--- src/rtl/hilo_mdu.sv ---
// hilo_mdu -- execute-stage HI/LO register file with an iterative multiply/divide unit.
//
// Holds HI/LO for MFHI/MFLO. It accepts MTHI/MTLO writes through hilo_we
// (10 = HI, 01 = LO, 11 = both). It runs MULT/MULTU/DIV/DIVU one bit per cycle
// and raises busy so the pipeline stalls while an operation is in flight.
//
// Ports
//   clk       rising-edge clock
//   rst       synchronous, active-high reset
//   hilo_we   [1]=write HI, [0]=write LO from wdata (dropped while busy)
//   wdata     MTHI/MTLO source
//   md_start  start mult/div (sampled only while idle)
//   md_op     00 MULT, 01 MULTU, 10 DIV, 11 DIVU
//   src_a     multiplicand / dividend
//   src_b     multiplier / divisor
//   flush     abort an in-flight operation; HI/LO keep their old values
//   hi, lo    registered HI/LO
//   busy      operation in flight
//   done      one-cycle pulse after mult/div wrote HI/LO
//
// Build option
//   HILO_FAST_MULT_EN : MULT/MULTU complete in a single cycle. Their result is
//                       written on the start edge and busy stays low. DIV is
//                       unchanged.
module hilo_mdu #(
    parameter int WIDTH = 32
) (
    input  logic             clk,
    input  logic             rst,
    input  logic [1:0]       hilo_we,
    input  logic [WIDTH-1:0] wdata,
    input  logic             md_start,
    input  logic [1:0]       md_op,
    input  logic [WIDTH-1:0] src_a,
    input  logic [WIDTH-1:0] src_b,
    input  logic             flush,
    output logic [WIDTH-1:0] hi,
    output logic [WIDTH-1:0] lo,
    output logic             busy,
    output logic             done
);

    localparam int            CW   = $clog2(WIDTH);
    localparam logic [CW-1:0] LAST = CW'(WIDTH - 1);

    typedef enum logic [1:0] {S_IDLE, S_MUL, S_DIV} state_t;

    function automatic logic [WIDTH-1:0] cond_neg(input logic [WIDTH-1:0] v, input logic neg);
        return neg ? -v : v;
    endfunction

    function automatic logic [2*WIDTH-1:0] cond_neg_dw(input logic [2*WIDTH-1:0] v, input logic neg);
        return neg ? -v : v;
    endfunction

    state_t             r_state, w_state_nxt;
    logic [CW-1:0]      r_cnt;
    logic [WIDTH-1:0]   r_op_a, r_op_b, r_raw_a;
    logic               r_neg_q, r_neg_r;
    logic [WIDTH-1:0]   r_acc_hi, r_acc_lo;

    logic               w_start, w_last, w_signed, w_a_neg, w_b_neg;
    logic [WIDTH-1:0]   w_mag_a, w_mag_b;
    logic [WIDTH:0]     w_mul_sum, w_div_shift;
    logic [WIDTH-1:0]   w_mul_hi, w_mul_lo, w_div_hi, w_div_lo;
    logic               w_div_ge;
    logic [WIDTH-1:0]   w_acc_hi_nxt, w_acc_lo_nxt, w_res_hi, w_res_lo;

    // A start in the same cycle as flush is discarded.
    assign w_start  = (r_state == S_IDLE) && md_start && !flush;
    assign w_last   = (r_cnt == LAST);

    // Signed ops work on magnitudes. Signs are reapplied on the final write.
    assign w_signed = ~md_op[0];
    assign w_a_neg  = w_signed & src_a[WIDTH-1];
    assign w_b_neg  = w_signed & src_b[WIDTH-1];
    assign w_mag_a  = cond_neg(src_a, w_a_neg);
    assign w_mag_b  = cond_neg(src_b, w_b_neg);

`ifdef HILO_FAST_MULT_EN
    logic [2*WIDTH-1:0] w_fast_prod;
    assign w_fast_prod = cond_neg_dw({{WIDTH{1'b0}}, w_mag_a} * {{WIDTH{1'b0}}, w_mag_b},
                                     w_a_neg ^ w_b_neg);
`endif

    // Shift-add step: the multiplier sits in acc_lo and is consumed LSB first.
    // The partial product enters acc_hi and shifts down into acc_lo.
    assign w_mul_sum   = {1'b0, r_acc_hi} + (r_acc_lo[0] ? {1'b0, r_op_a} : '0);
    assign w_mul_hi    = w_mul_sum[WIDTH:1];
    assign w_mul_lo    = {w_mul_sum[0], r_acc_lo[WIDTH-1:1]};

    // Restoring step: the remainder is in acc_hi, and the dividend shifts out
    // of acc_lo while quotient bits shift in.
    // The shifted remainder is < 2*divisor, so a subtraction that succeeds fits in WIDTH bits.
    assign w_div_shift = {r_acc_hi, r_acc_lo[WIDTH-1]};
    assign w_div_ge    = (w_div_shift >= {1'b0, r_op_b});
    assign w_div_hi    = w_div_ge ? (w_div_shift[WIDTH-1:0] - r_op_b) : w_div_shift[WIDTH-1:0];
    assign w_div_lo    = {r_acc_lo[WIDTH-2:0], w_div_ge};

    always_comb begin
        w_acc_hi_nxt = w_div_hi;
        w_acc_lo_nxt = w_div_lo;
        w_res_hi     = cond_neg(w_div_hi, r_neg_r);
        w_res_lo     = cond_neg(w_div_lo, r_neg_q);
        if (r_state == S_MUL) begin
            w_acc_hi_nxt         = w_mul_hi;
            w_acc_lo_nxt         = w_mul_lo;
            {w_res_hi, w_res_lo} = cond_neg_dw({w_mul_hi, w_mul_lo}, r_neg_q);
        end else if (r_op_b == '0) begin
            // Divide by zero: all-ones quotient, and the dividend as remainder.
            w_res_hi = r_raw_a;
            w_res_lo = '1;
        end
    end

    // FSM: state register
    always_ff @(posedge clk) begin
        if (rst) r_state <= S_IDLE;
        else     r_state <= w_state_nxt;
    end

    // FSM: next state
    always_comb begin
        w_state_nxt = r_state;
        case (r_state)
            S_IDLE: begin
                if (w_start) begin
`ifdef HILO_FAST_MULT_EN
                    w_state_nxt = md_op[1] ? S_DIV : S_IDLE;
`else
                    w_state_nxt = md_op[1] ? S_DIV : S_MUL;
`endif
                end
            end
            S_MUL, S_DIV: if (flush || w_last) w_state_nxt = S_IDLE;
            default:      w_state_nxt = S_IDLE;
        endcase
    end

    // FSM: outputs
    always_comb begin
        busy = (r_state != S_IDLE);
    end

    // HI/LO, done pulse and iteration counter
    always_ff @(posedge clk) begin
        if (rst) begin
            hi    <= '0;
            lo    <= '0;
            done  <= 1'b0;
            r_cnt <= '0;
        end else begin
            done <= 1'b0;
            if (r_state == S_IDLE) begin
                r_cnt <= '0;
                if (hilo_we[1]) hi <= wdata;
                if (hilo_we[0]) lo <= wdata;
`ifdef HILO_FAST_MULT_EN
                if (w_start && !md_op[1]) begin
                    hi   <= w_fast_prod[2*WIDTH-1:WIDTH];
                    lo   <= w_fast_prod[WIDTH-1:0];
                    done <= 1'b1;
                end
`endif
            end else if (flush) begin
                r_cnt <= '0;
            end else if (w_last) begin
                r_cnt <= '0;
                hi    <= w_res_hi;
                lo    <= w_res_lo;
                done  <= 1'b1;
            end else begin
                r_cnt <= r_cnt + CW'(1);
            end
        end
    end

    // Operand latches and working accumulator
    always_ff @(posedge clk) begin
        if (w_start) begin
            r_op_a   <= w_mag_a;
            r_op_b   <= w_mag_b;
            r_raw_a  <= src_a;
            r_neg_q  <= w_a_neg ^ w_b_neg;
            r_neg_r  <= w_a_neg;
            r_acc_hi <= '0;
            r_acc_lo <= md_op[1] ? w_mag_a : w_mag_b;
        end else if (busy) begin
            r_acc_hi <= w_acc_hi_nxt;
            r_acc_lo <= w_acc_lo_nxt;
        end
    end

endmodule
--- config.mk ---
export PLATFORM = ihp-sg13g2
export DESIGN_NAME = hilo_mdu
export DESIGN_NICKNAME = d
export VERILOG_FILES = /design/src/rtl/hilo_mdu.sv
export SDC_FILE = /design/constraint.sdc
export NUM_CORES = 1
export LEC_CHECK = 0
export ABC_CLOCK_PERIOD_IN_PS = 9600
export BUFFER_PORTS_ARGS = -buffer_cell sg13g2_buf_2
export CAP_MARGIN = 20
export CORE_AREA = 20 20 347 252
export DETAILED_ROUTE_END_ITERATION = 16
export DIE_AREA = 0 0 367 272
export GPL_TIMING_DRIVEN = 0
export PLACE_DENSITY = 0.77
export SLEW_MARGIN = 10
export SYNTH_ARGS = -nofsm -noshare
export SYNTH_HDL_FRONTEND = slang
export SYNTH_SLANG_ARGS = --single-unit
--- constraint.sdc ---
create_clock -name clk -period 9.6 [get_ports clk]
set_clock_uncertainty 0.2 [all_clocks]
set_input_delay 1.92 -clock clk [delete_from_list [all_inputs] [get_ports clk]]
set_output_delay 1.92 -clock clk [all_outputs]
set_load 0.02 [all_outputs]
==> results.md, run 1 <==
* # Taps at 0
* Initial Util at 0.5504
* Cells on worst reg2reg path at 26
* Slew headroom at 0.6527
* Switching power at 1.852 mW
* Fin nets at 3967
* Post-synthesis share of cell area spent on xor and xnor gates at 0.1015
* Diode count at 0
* DRC Markers at 0
* Hold EP: r_cnt[0]
* Clock Latency Late Sink at 0.28 ns
* Worst path arrival time at 5.63 ns
* Clock Sinks at 233
* Cells after Synth at 3236
* FF-to-FF Start: r_acc_lo[31]
* Area share of and/or/nand/nor cells after synthesis at 0.2747
* Initial antenna violation count at 0
* VDD IR max at 4.511 mV
* Cells after DPL at 3822
* Row count at 60
* Die Width at 367 um
* Share of layout cells above drive strength 1 at 0.08383
* Syn Area/Cell at 12.59 um2
* Synth cell types at 38
* Largest net degree at the start of global routing at 9
* Seq cells post-synth at 233
* Worst-Margin Slew at 0.8707 ns
* P_leak at 1895 nW
* Hold Crit Depth at 1
* Max Cap Viol at 0
* RSZ-0062 raised after global routing: no
* TritonCTS clock tree: built
* Core area at 74030 um2
* RR Endpoint: lo[13]
* All-layer global routing usage at 0.1916
* Routed via count at 26982
* FF/Latch Area at 11410 um2
* Syn-to-layout area delta at 15.80%
* Top FF cell, synth: dfrbpq_1
* # resized after CTS at 0
* Seq/Total Area, Yosys at 0.2802
* CTS Hold Buffers Added at 0
* Sequential power share at 0.327
* Internal power at 2.934 mW
* Num CTS Buffers at 39
* Final Cycle Share at 0.5925
* Worst Path Max Fanout at 8
* Synthesized area at 40750 um2
* Synthesis Warnings at 1
* Avg Vias per Cell at 6.981
* Clock power share at 0.206
* RD Place Congestion at 0.6159
* Total power at 4.787 mW
* Type of origin of the critical path: register
* R2r setup slk at 3.91 ns
* First-pass GRT wire length at 208.1 mm
* Mux share of post-synthesis cell area at 0.03474
* Compound-Gate Fraction of Synth Area at 0.2086
* Final TNS setup at 0 ns
* Combinational power share at 0.467
* Total I/O pin count at 170
* Final WL at 150.5 mm
* DR WL/cell at 38.93 um
* HPWL after DPL at 127.3 mm
* Hold Crit Start: r_cnt[0]
* Hold Path Class: reg2reg
* Power Dens Cells at 101.5 nW/um2
* Critical Path RT at 9.54 ns
* PortBufs at 151
* ANT nets after route at 0
* Post-CTS Repair Setup Buffers at 0
* Htree depth at 3
* Vias in the first global route at 25572
* Final worst path period need at 5.688 ns
* Clock Pin Slew Worst Setup and Hold Paths at 0.03 ns
* Switching share of power at 0.3869
* Status: completed
* Multi-input logic area at 25240 um2
* Hold_ws at 0.07310 ns
* 1st-iter DRT viols at 2565
* Final std cells w/o fill at 3865
* Clock Path Buffers at 3
* Congestion Overflow GR at 0
* Critical Path End Type: register
* Max Fclk at 0.1758 GHz
* Final setup violation count at 0
* Die area at 99820 um2
* DRT Pass-1 Iters at 7
* Critical path class: reg2reg
* Root Driver: buf_16
* Final Max Tran Viols at 0
* # fillers at 4110
* Main combinational cell family by area after synthesis: simple AND/OR/NAND/NOR gates
* Final Hold Viols at 0
* Max-fanout violation count at 0
* Height of the die at 272 um
==> worst max path at each step <==
stage / slack, ns / startpoint / endpoint / depth (start not counted)
floorplan: 5.16 / src_a[1] / r_acc_lo[31] / 19
global placement: 4.23 / src_b[1] / r_acc_lo[31] / 18
detailed placement: 4.15 / r_acc_lo[31] / lo[13] / 26
CTS: 4.11 / r_acc_lo[31] / lo[13] / 26
global route: 3.91 / r_acc_lo[31] / lo[13] / 26
finish: 3.91 / r_acc_lo[31] / lo[13] / 26
==> registers in the layout, summed over array words and instances, names as in the netlist <==
signal / flops
r_acc_lo: 32
r_cnt: 5
hi: 32
r_raw_a: 31
r_op_b: 32
r_state: 2
r_neg_q: 1
r_op_a: 32
r_neg_r: 1
r_acc_hi: 32
done: 1
lo: 32
==> synthesized netlist by cell type (all sizes together), types with 33 or more instances <==
cell,n,area share
a21o,52,0.016
a21oi,261,0.059
a221oi,118,0.042
a22oi,80,0.021
and2,70,0.016
buf,418,0.086
dfrbpq,233,0.28
inv,108,0.015
mux2,78,0.035
nand2,386,0.069
nand2b,73,0.016
nand3,71,0.016
nand4,56,0.015
nor2,289,0.052
nor2b,70,0.016
nor3,89,0.021
nor4,58,0.018
o21ai,316,0.070
or2,33,0.0073
xnor2,197,0.070
xor2,88,0.031
==> power by group through the flow <==
stage | combinational, mW | clock [mW] | sequential (mW)
floorplan | 1.42 | 0 | 1.57
global placement | 2.00 | 0 | 1.57
detailed placement | 2.12 | 0 | 1.57
CTS | 2.14 | 0.973 | 1.56
global route | 2.35 | 1.01 | 1.57
finish | 2.24 | 0.988 | 1.56
==> area by class of cell <==
cell class | count | share of cell area
buffer | 418 | 0.07395
clock buffer | 42 | 0.04038
clock inverter | 1 | 0.0001154
inverter | 108 | 0.01254
multi-input combinational | 2476 | 0.5350
sequential | 233 | 0.2419
tie | 233 | 0.03584
timing repair buffer | 354 | 0.06026
==> kinds of logic (layout without fill, tap and decap cells) <==
logic type             after synthesis  after routing
AO/OA/AOI/OAI                      827            827
XOR/XNOR                           285            285
buffers and inverters              526            923
flip-flops                         233            233
multiplexers                        78             78
other                                1            233
AND/OR/NAND/NOR                   1286           1286
==> cell usage in the layout, fill, tap and decap left out <==
master / count
a21o_1: 52
a21oi_1: 257
a21oi_2: 4
a221oi_1: 118
a22oi_1: 80
and2_1: 70
and3_1: 25
and4_1: 11
buf_1: 518
buf_16: 43
buf_2: 222
buf_4: 24
buf_8: 7
dfrbpq_1: 233
inv_1: 107
inv_2: 2
mux2_1: 78
nand2_1: 384
nand2_2: 2
nand2b_1: 73
nand3_1: 71
nand3b_1: 17
nand4_1: 56
nor2_1: 285
nor2_2: 4
nor2b_1: 70
nor3_1: 84
nor3_2: 5
nor4_1: 48
nor4_2: 10
o21ai_1: 316
or2_1: 33
or3_1: 24
or3_2: 1
or4_1: 13
tiehi: 233
xnor2_1: 197
xor2_1: 88
==> through the flow <==
stage / worst slack, ns / utilization / instance area (um2)
4_1_cts: 4.113 / 0.6374 / 47180
3_3_place_gp: 4.229 / 0.5917 / 43800
3_5_place_dp: 4.148 / 0.6116 / 45270
2_1_floorplan: 5.157 / - / 42430
6_report: 3.912 / 0.6374 / 47180
5_1_grt: 3.912 / 0.6374 / 47180
==> critical path, cell delays in order (launching register included) <==
cell      delay, ns
dfrbpq_1       0.21
buf_16         0.09
buf_1          0.23
nand3b_1       0.16
buf_4          0.10
a221oi_1       0.17
a221oi_1       0.13
buf_4          0.13
a221oi_1       0.30
buf_4          0.22
or3_2          0.11
buf_8          0.07
buf_1          0.26
a21oi_2        0.16
nor2_1         0.20
buf_4          0.19
buf_1          0.27
buf_1          0.20
buf_1          0.35
buf_2          0.26
buf_1          0.35
a21oi_1        0.47
nor2_1         0.15
xor2_1         0.12
a221oi_1       0.28
a21oi_1        0.09
nor2_1         0.06
==> routing by layer <==
metal | GRT usage | wire, um | vias to the layer above
Metal1 | - | - | 12255
Metal2 | 0.3668 | 54860 | 12255
Metal3 | 0.3389 | 70730 | 2060
Metal4 | 0.01901 | 14370 | 412
Metal5 | 0.04028 | 10520 | -
No activity file was read; power rests on OpenSTA's default activity.
==> run 2, diff against run 1 <==
--- a/config.mk
+++ b/config.mk
@@ -5,14 +5,14 @@
 export SDC_FILE = /design/constraint.sdc
 export NUM_CORES = 1
 export LEC_CHECK = 0
-export ABC_CLOCK_PERIOD_IN_PS = 9600
+export ABC_CLOCK_PERIOD_IN_PS = 4800
 export BUFFER_PORTS_ARGS = -buffer_cell sg13g2_buf_2
 export CAP_MARGIN = 20
 export CORE_AREA = 20 20 347 252
 export DETAILED_ROUTE_END_ITERATION = 16
 export DIE_AREA = 0 0 367 272
 export GPL_TIMING_DRIVEN = 0
-export PLACE_DENSITY = 0.77
+export PLACE_DENSITY = 0.8
 export SLEW_MARGIN = 10
 export SYNTH_ARGS = -nofsm -noshare
 export SYNTH_HDL_FRONTEND = slang
==> constraint.sdc (replaced) <==
create_clock -name clk -period 4.8 [get_ports clk]
set_clock_uncertainty 0.2 [all_clocks]
set_input_delay 0.96 -clock clk [delete_from_list [all_inputs] [get_ports clk]]
set_output_delay 0.96 -clock clk [all_outputs]
set_load 0.02 [all_outputs]
==> results.md, run 2 (synthesis gave the netlist of run 1 again) <==
* Share of layout cells above drive strength 1 at 0.08741
* ANT nets after route at 0
* Final Cycle Share at 0.9959
* Largest net degree at the start of global routing at 9
* Clock Latency Late Sink at 0.27 ns
* DRC Markers at 0
* CP top delay family: buffers and inverters
* Most used cell along the critical path: buf_1
* Max Cap Viol at 0
* Diode count at 0
* PortBufs at 151
* Hold_ws at 0.07432 ns
* Htree depth at 3
* Worst-Margin Slew at 0.5584 ns
* Status: completed
* Final TNS setup at 0 ns
* Cells after DPL at 3822
* P_leak at 1906 nW
* Avg Vias per Cell at 7.001
* Critical Path RT at 4.73 ns
* Dpl ws at -0.7038 ns
* Final Hold Viols at 0
* Initial antenna violation count at 0
* Buffers and inverters on the worst path at 10
* Final WL at 149.7 mm
* Final setup violation count at 0
* Initial Util at 0.5504
* Routed via count at 27072
* Fin nets at 3969
* Worst Path Max Fanout at 8
* Final worst path period need at 4.780 ns
* Row count at 60
* Num CTS Buffers at 39
* Congestion Overflow GR at 0
* Most frequent cells in the layout: buf_1, nand2_1, o21ai_1
* Root Driver: buf_16
* Worst path arrival time at 4.71 ns
* Total power at 9.582 mW
* Final Max Tran Viols at 0
* All-layer global routing usage at 0.1901
* Design Area, Final at 47250 um2
* Power Dens Cells at 202.8 nW/um2
* Final core utilization at 0.6383
* 1st-iter DRT viols at 2653
* Max Fclk at 0.2092 GHz
* Max-fanout violation count at 0
* Core area at 74030 um2
* Worst path cell trace: buf_1 -> buf_1 -> nor2b_1 -> nor4_1 -> nand4_1 -> buf_1 -> inv_1 -> o21ai_1 -> buf_4 -> nand2_2 -> buf_8 -> buf_1 -> buf_1 -> buf_2 -> o21ai_1 -> a22oi_1 -> nand3b_1 -> buf_2 -> o21ai_1 -> and3_1 -> nor4_1 -> o21ai_1 -> a21oi_1
* RSZ-0062 raised after global routing: yes
* Clock Path Buffers at 3
* Most common cell after layout, fill and taps aside: buf_1
* RD Place Congestion at 0.6060
* TritonCTS clock tree: built
* DR WL/cell at 38.72 um
* Type of origin of the critical path: register
* VDD IR max at 5.317 mV
* Total I/O pin count at 170
* Final std cells w/o fill at 3867
* Clock Pin Slew Worst Setup and Hold Paths at 0.03 ns
* Slew headroom at 0.7773
* Hold Path Class: reg2reg
* Worst path max stage delay at 0.51 ns
* Slowest CP cell: nand4_1
* # fillers at 4025
* Clock Sinks at 233
* # Taps at 0
* Syn-to-layout area delta at 15.97%
* Height of the die at 272 um
* Die Width at 367 um
* Vias in the first global route at 25407
* First-pass GRT wire length at 206.6 mm
* Critical Path End Type: register
* Die area at 99820 um2
* DRT Pass-1 Iters at 5
* HPWL after DPL at 126.9 mm
* Worst setup margin at 0.01964 ns
* Placed Instance Area at 45270 um2
* Critical path class: reg2reg
## run 2: area by class of cell
cell class / instances / area [um2] / share of cell area
plain buffers: 418 / 3489 / 0.07384
flip-flops and latches: 233 / 11410 / 0.2416
inverters: 108 / 591.5 / 0.01252
multi-input cells: 2476 / 25250 / 0.5344
clock inverters: 1 / 5.443 / 0.0001152
tie cells: 233 / 1691 / 0.03579
clock buffers: 42 / 1905 / 0.04032
repair buffers: 356 / 2905 / 0.06147
## run 2: where the power goes
part | switching (mW) | internal, mW
clock network | 0.690 | 1.28
registers | 0.0745 | 3.05
logic | 2.93 | 1.56
total | 3.69 | 5.89
## run 2: worst paths after layout
| path | from | to | slack (ns) | cells after the start |
|---|---|---|---|---|
| max | r_op_b[27] | hi[19] | 0.02 | 23 |
| min | r_cnt[0] | r_cnt[0] | 0.07 | 1 |
| max reg2reg | r_op_b[27] | hi[19] | 0.02 | 23 |
| min reg2reg | r_cnt[0] | r_cnt[0] | 0.07 | 1 |
## run 2: routing by layer
metal	global-route usage	vias up	routed length (um)
Metal4	0.01884	463	15110
Metal1	-	12263	-
Metal5	0.04289	-	11710
Metal2	0.3586	12088	52780
Metal3	0.3378	2258	70140
## run 2: repair_timing
item / in CTS / in global routing
setup buffers: 0 / 2
hold buffers: 0 / 0
endpoints found under the setup margin: 49 / 42
cloned: 0 / 0
resized for setup: 10 / 5
pin swaps: 1 / 3
hold endpoints to repair: 0 / 0
==> run 3, diff against run 2 <==
--- a/config.mk
+++ b/config.mk
@@ -5,7 +5,7 @@
 export SDC_FILE = /design/constraint.sdc
 export NUM_CORES = 1
 export LEC_CHECK = 0
-export ABC_CLOCK_PERIOD_IN_PS = 4800
+export ABC_CLOCK_PERIOD_IN_PS = 4300
 export BUFFER_PORTS_ARGS = -buffer_cell sg13g2_buf_2
 export CAP_MARGIN = 20
 export CORE_AREA = 20 20 347 252
==> constraint.sdc (replaced) <==
create_clock -name clk -period 4.3 [get_ports clk]
set_clock_uncertainty 0.2 [all_clocks]
set_input_delay 0.86 -clock clk [delete_from_list [all_inputs] [get_ports clk]]
set_output_delay 0.86 -clock clk [all_outputs]
set_load 0.02 [all_outputs]
==> results.md, run 3 (synthesis gave the netlist of run 1 again) <==
* Die Width at 367 um
* Clock Sinks at 233
* Multi-input logic area at 25330 um2
* Max-fanout violation count at 0
* P_leak at 1880 nW
* FF-to-FF Start: r_acc_lo[31]
* Worst path arrival time at 4.22 ns
* Congestion Overflow GR at 0
* Internal power at 6.693 mW
* CTS Hold Buffers Added at 0
* Avg Vias per Cell at 6.967
* RD Place Congestion at 0.6060
* Die area at 99820 um2
* ANT nets after route at 0
* Critical Path End Type: register
* Critical path class: reg2reg
* Slowest CP cell: a221oi_1
* Htree depth at 3
* 1st-iter DRT viols at 2749
* Clock Pin Slew Worst Setup and Hold Paths at 0.03 ns
* HPWL after DPL at 126.9 mm
* Max Fclk at 0.2335 GHz
* Share of layout cells above drive strength 1 at 0.09270
* Placed Instance Area at 45270 um2
* Final WL at 150.6 mm
* Most common cell after layout, fill and taps aside: buf_1
* Final Max Tran Viols at 0
* CP endpoint: hi[31]
* Total I/O pin count at 170
* Status: completed
* Final Cycle Share at 0.9961
* Hold Path Class: reg2reg
* All-layer global routing usage at 0.1909
* Row count at 60
* # Taps at 0
* Type of origin of the critical path: register
* Root Driver: buf_16
* Num CTS Buffers at 39
* Power Dens Cells at 227.7 nW/um2
* Clock power share at 0.202
* Combinational power share at 0.478
* Critical Path RT at 4.23 ns
* Routed via count at 27284
* Clock Path Buffers at 3
* First-pass GRT wire length at 207.5 mm
* DR WL/cell at 38.45 um
* DRT Pass-1 Iters at 5
* Largest net degree at the start of global routing at 9
* Switching power at 4.189 mW
* Slew headroom at 0.7762
* PortBufs at 151
* Cells on worst reg2reg path at 28
* Worst Path Max Fanout at 8
* Max Cap Viol at 0
* Worst-Margin Slew at 0.5610 ns
* Switching share of power at 0.3849
* Final worst path period need at 4.283 ns
* Syn-to-layout area delta at 17.30%
* Sequential power share at 0.321
* Diode count at 0
* Worst path max stage delay at 0.33 ns
* FF/Latch Area at 11420 um2
* Final Hold Viols at 0
* Core area at 74030 um2
* Initial antenna violation count at 0
* Height of the die at 272 um
* Initial Util at 0.5504
* VDD IR max at 6.652 mV
* Vias in the first global route at 25567
* TritonCTS clock tree: built
* Clock Latency Late Sink at 0.27 ns
* Design Area, Final at 47790 um2
* Crit path from: r_acc_lo[31]
* Final TNS setup at 0 ns
* Most frequent cells in the layout: buf_1, nand2_1, o21ai_1
* Most used cell along the critical path: buf_4
* # fillers at 3989
* DRC Markers at 0
* R2r setup slk at 0.02 ns
* Fin nets at 4018
* RR Endpoint: hi[31]
* Final setup violation count at 0
==> run 3: cell count changes in the layout (fill, tap and decap cells not counted), moves of 4 or more <==
cell / previous run / this run
nor4_1: 48 / 44
buf_2: 231 / 236
nor4_2: 10 / 14
buf_4: 26 / 32
buf_1: 508 / 543
==> run 3: what timing repair did <==
action / CTS / global route
setup endpoints to repair: 81 / 39
gates resized for setup: 28 / 21
setup buffers: 28 / 24
pin swaps: 10 / 20
==> run 3: worst min-delay path by stage <==
| stage | start | to | slack (ns) | depth (start not counted) |
|---|---|---|---|---|
| 2_1_floorplan | r_cnt[0] | r_cnt[0] | 0.05 | 1 |
| 3_3_place_gp | r_cnt[0] | r_cnt[0] | 0.06 | 1 |
| 3_5_place_dp | r_cnt[0] | r_cnt[0] | 0.07 | 1 |
| 4_1_cts | r_cnt[0] | r_cnt[0] | 0.08 | 1 |
| 5_1_grt | r_cnt[0] | r_cnt[0] | 0.09 | 1 |
| 6_report | r_cnt[0] | r_cnt[0] | 0.07 | 1 |
==> run 3: final cells by class <==
| cell class | instances | area share |
|---|---|---|
| clock buffer | 42 | 0.03986 |
| buffer | 418 | 0.07335 |
| clock inverter | 1 | 0.0001139 |
| sequential | 233 | 0.2389 |
| timing repair buffer | 405 | 0.07000 |
| tie | 233 | 0.03538 |
| inverter | 108 | 0.01238 |
| multi-input combinational | 2476 | 0.5300 |
==> run 3: worst max-delay path: cells and delay by family, from the launching register on <==
kind            cells  cell delay (ns)
compound gates      9             1.51
buf+inv            12             1.35
simple gates        5             0.64
xor+xnor            2             0.22
flops               1             0.19
==> run 3: power groups by stage <==
stage          sequential (mW)  clock (mW)  combinational [mW]
2_1_floorplan             3.51           0                3.16
3_3_place_gp              3.50           0                4.46
3_5_place_dp              3.51           0                4.74
4_1_cts                   3.49        2.16                4.90
5_1_grt                   3.51        2.24                5.46
6_report                  3.49        2.20                5.20
==> run 3: metrics by stage <==
stage / cells / hold slack, ns / setup WS (ns) / total power [mW] / utilization
after global placement: 3619 / 0.06044 / 0.06198 / 7.953 / 0.5917
after detailed placement: 3822 / 0.06934 / -1.204 / 8.243 / 0.6116
after global routing: 3916 / 0.09213 / -0.03156 / 11.21 / 0.6456
after CTS: 3893 / 0.07801 / 0.008312 / 10.55 / 0.6416
after floorplan: 3468 / 0.04954 / 0.9171 / 6.675 / -
final: 3916 / 0.07461 / 0.01679 / 10.88 / 0.6456
==> run 3: routing by layer <==
metal,up-vias,global-route usage,wire (um),part of all wire
Metal5,-,0.04585,12160,0.081
Metal4,463,0.02178,15360,0.10
Metal3,2279,0.3356,69890,0.46
Metal2,12184,0.3582,53170,0.35
Metal1,12358,-,-,-
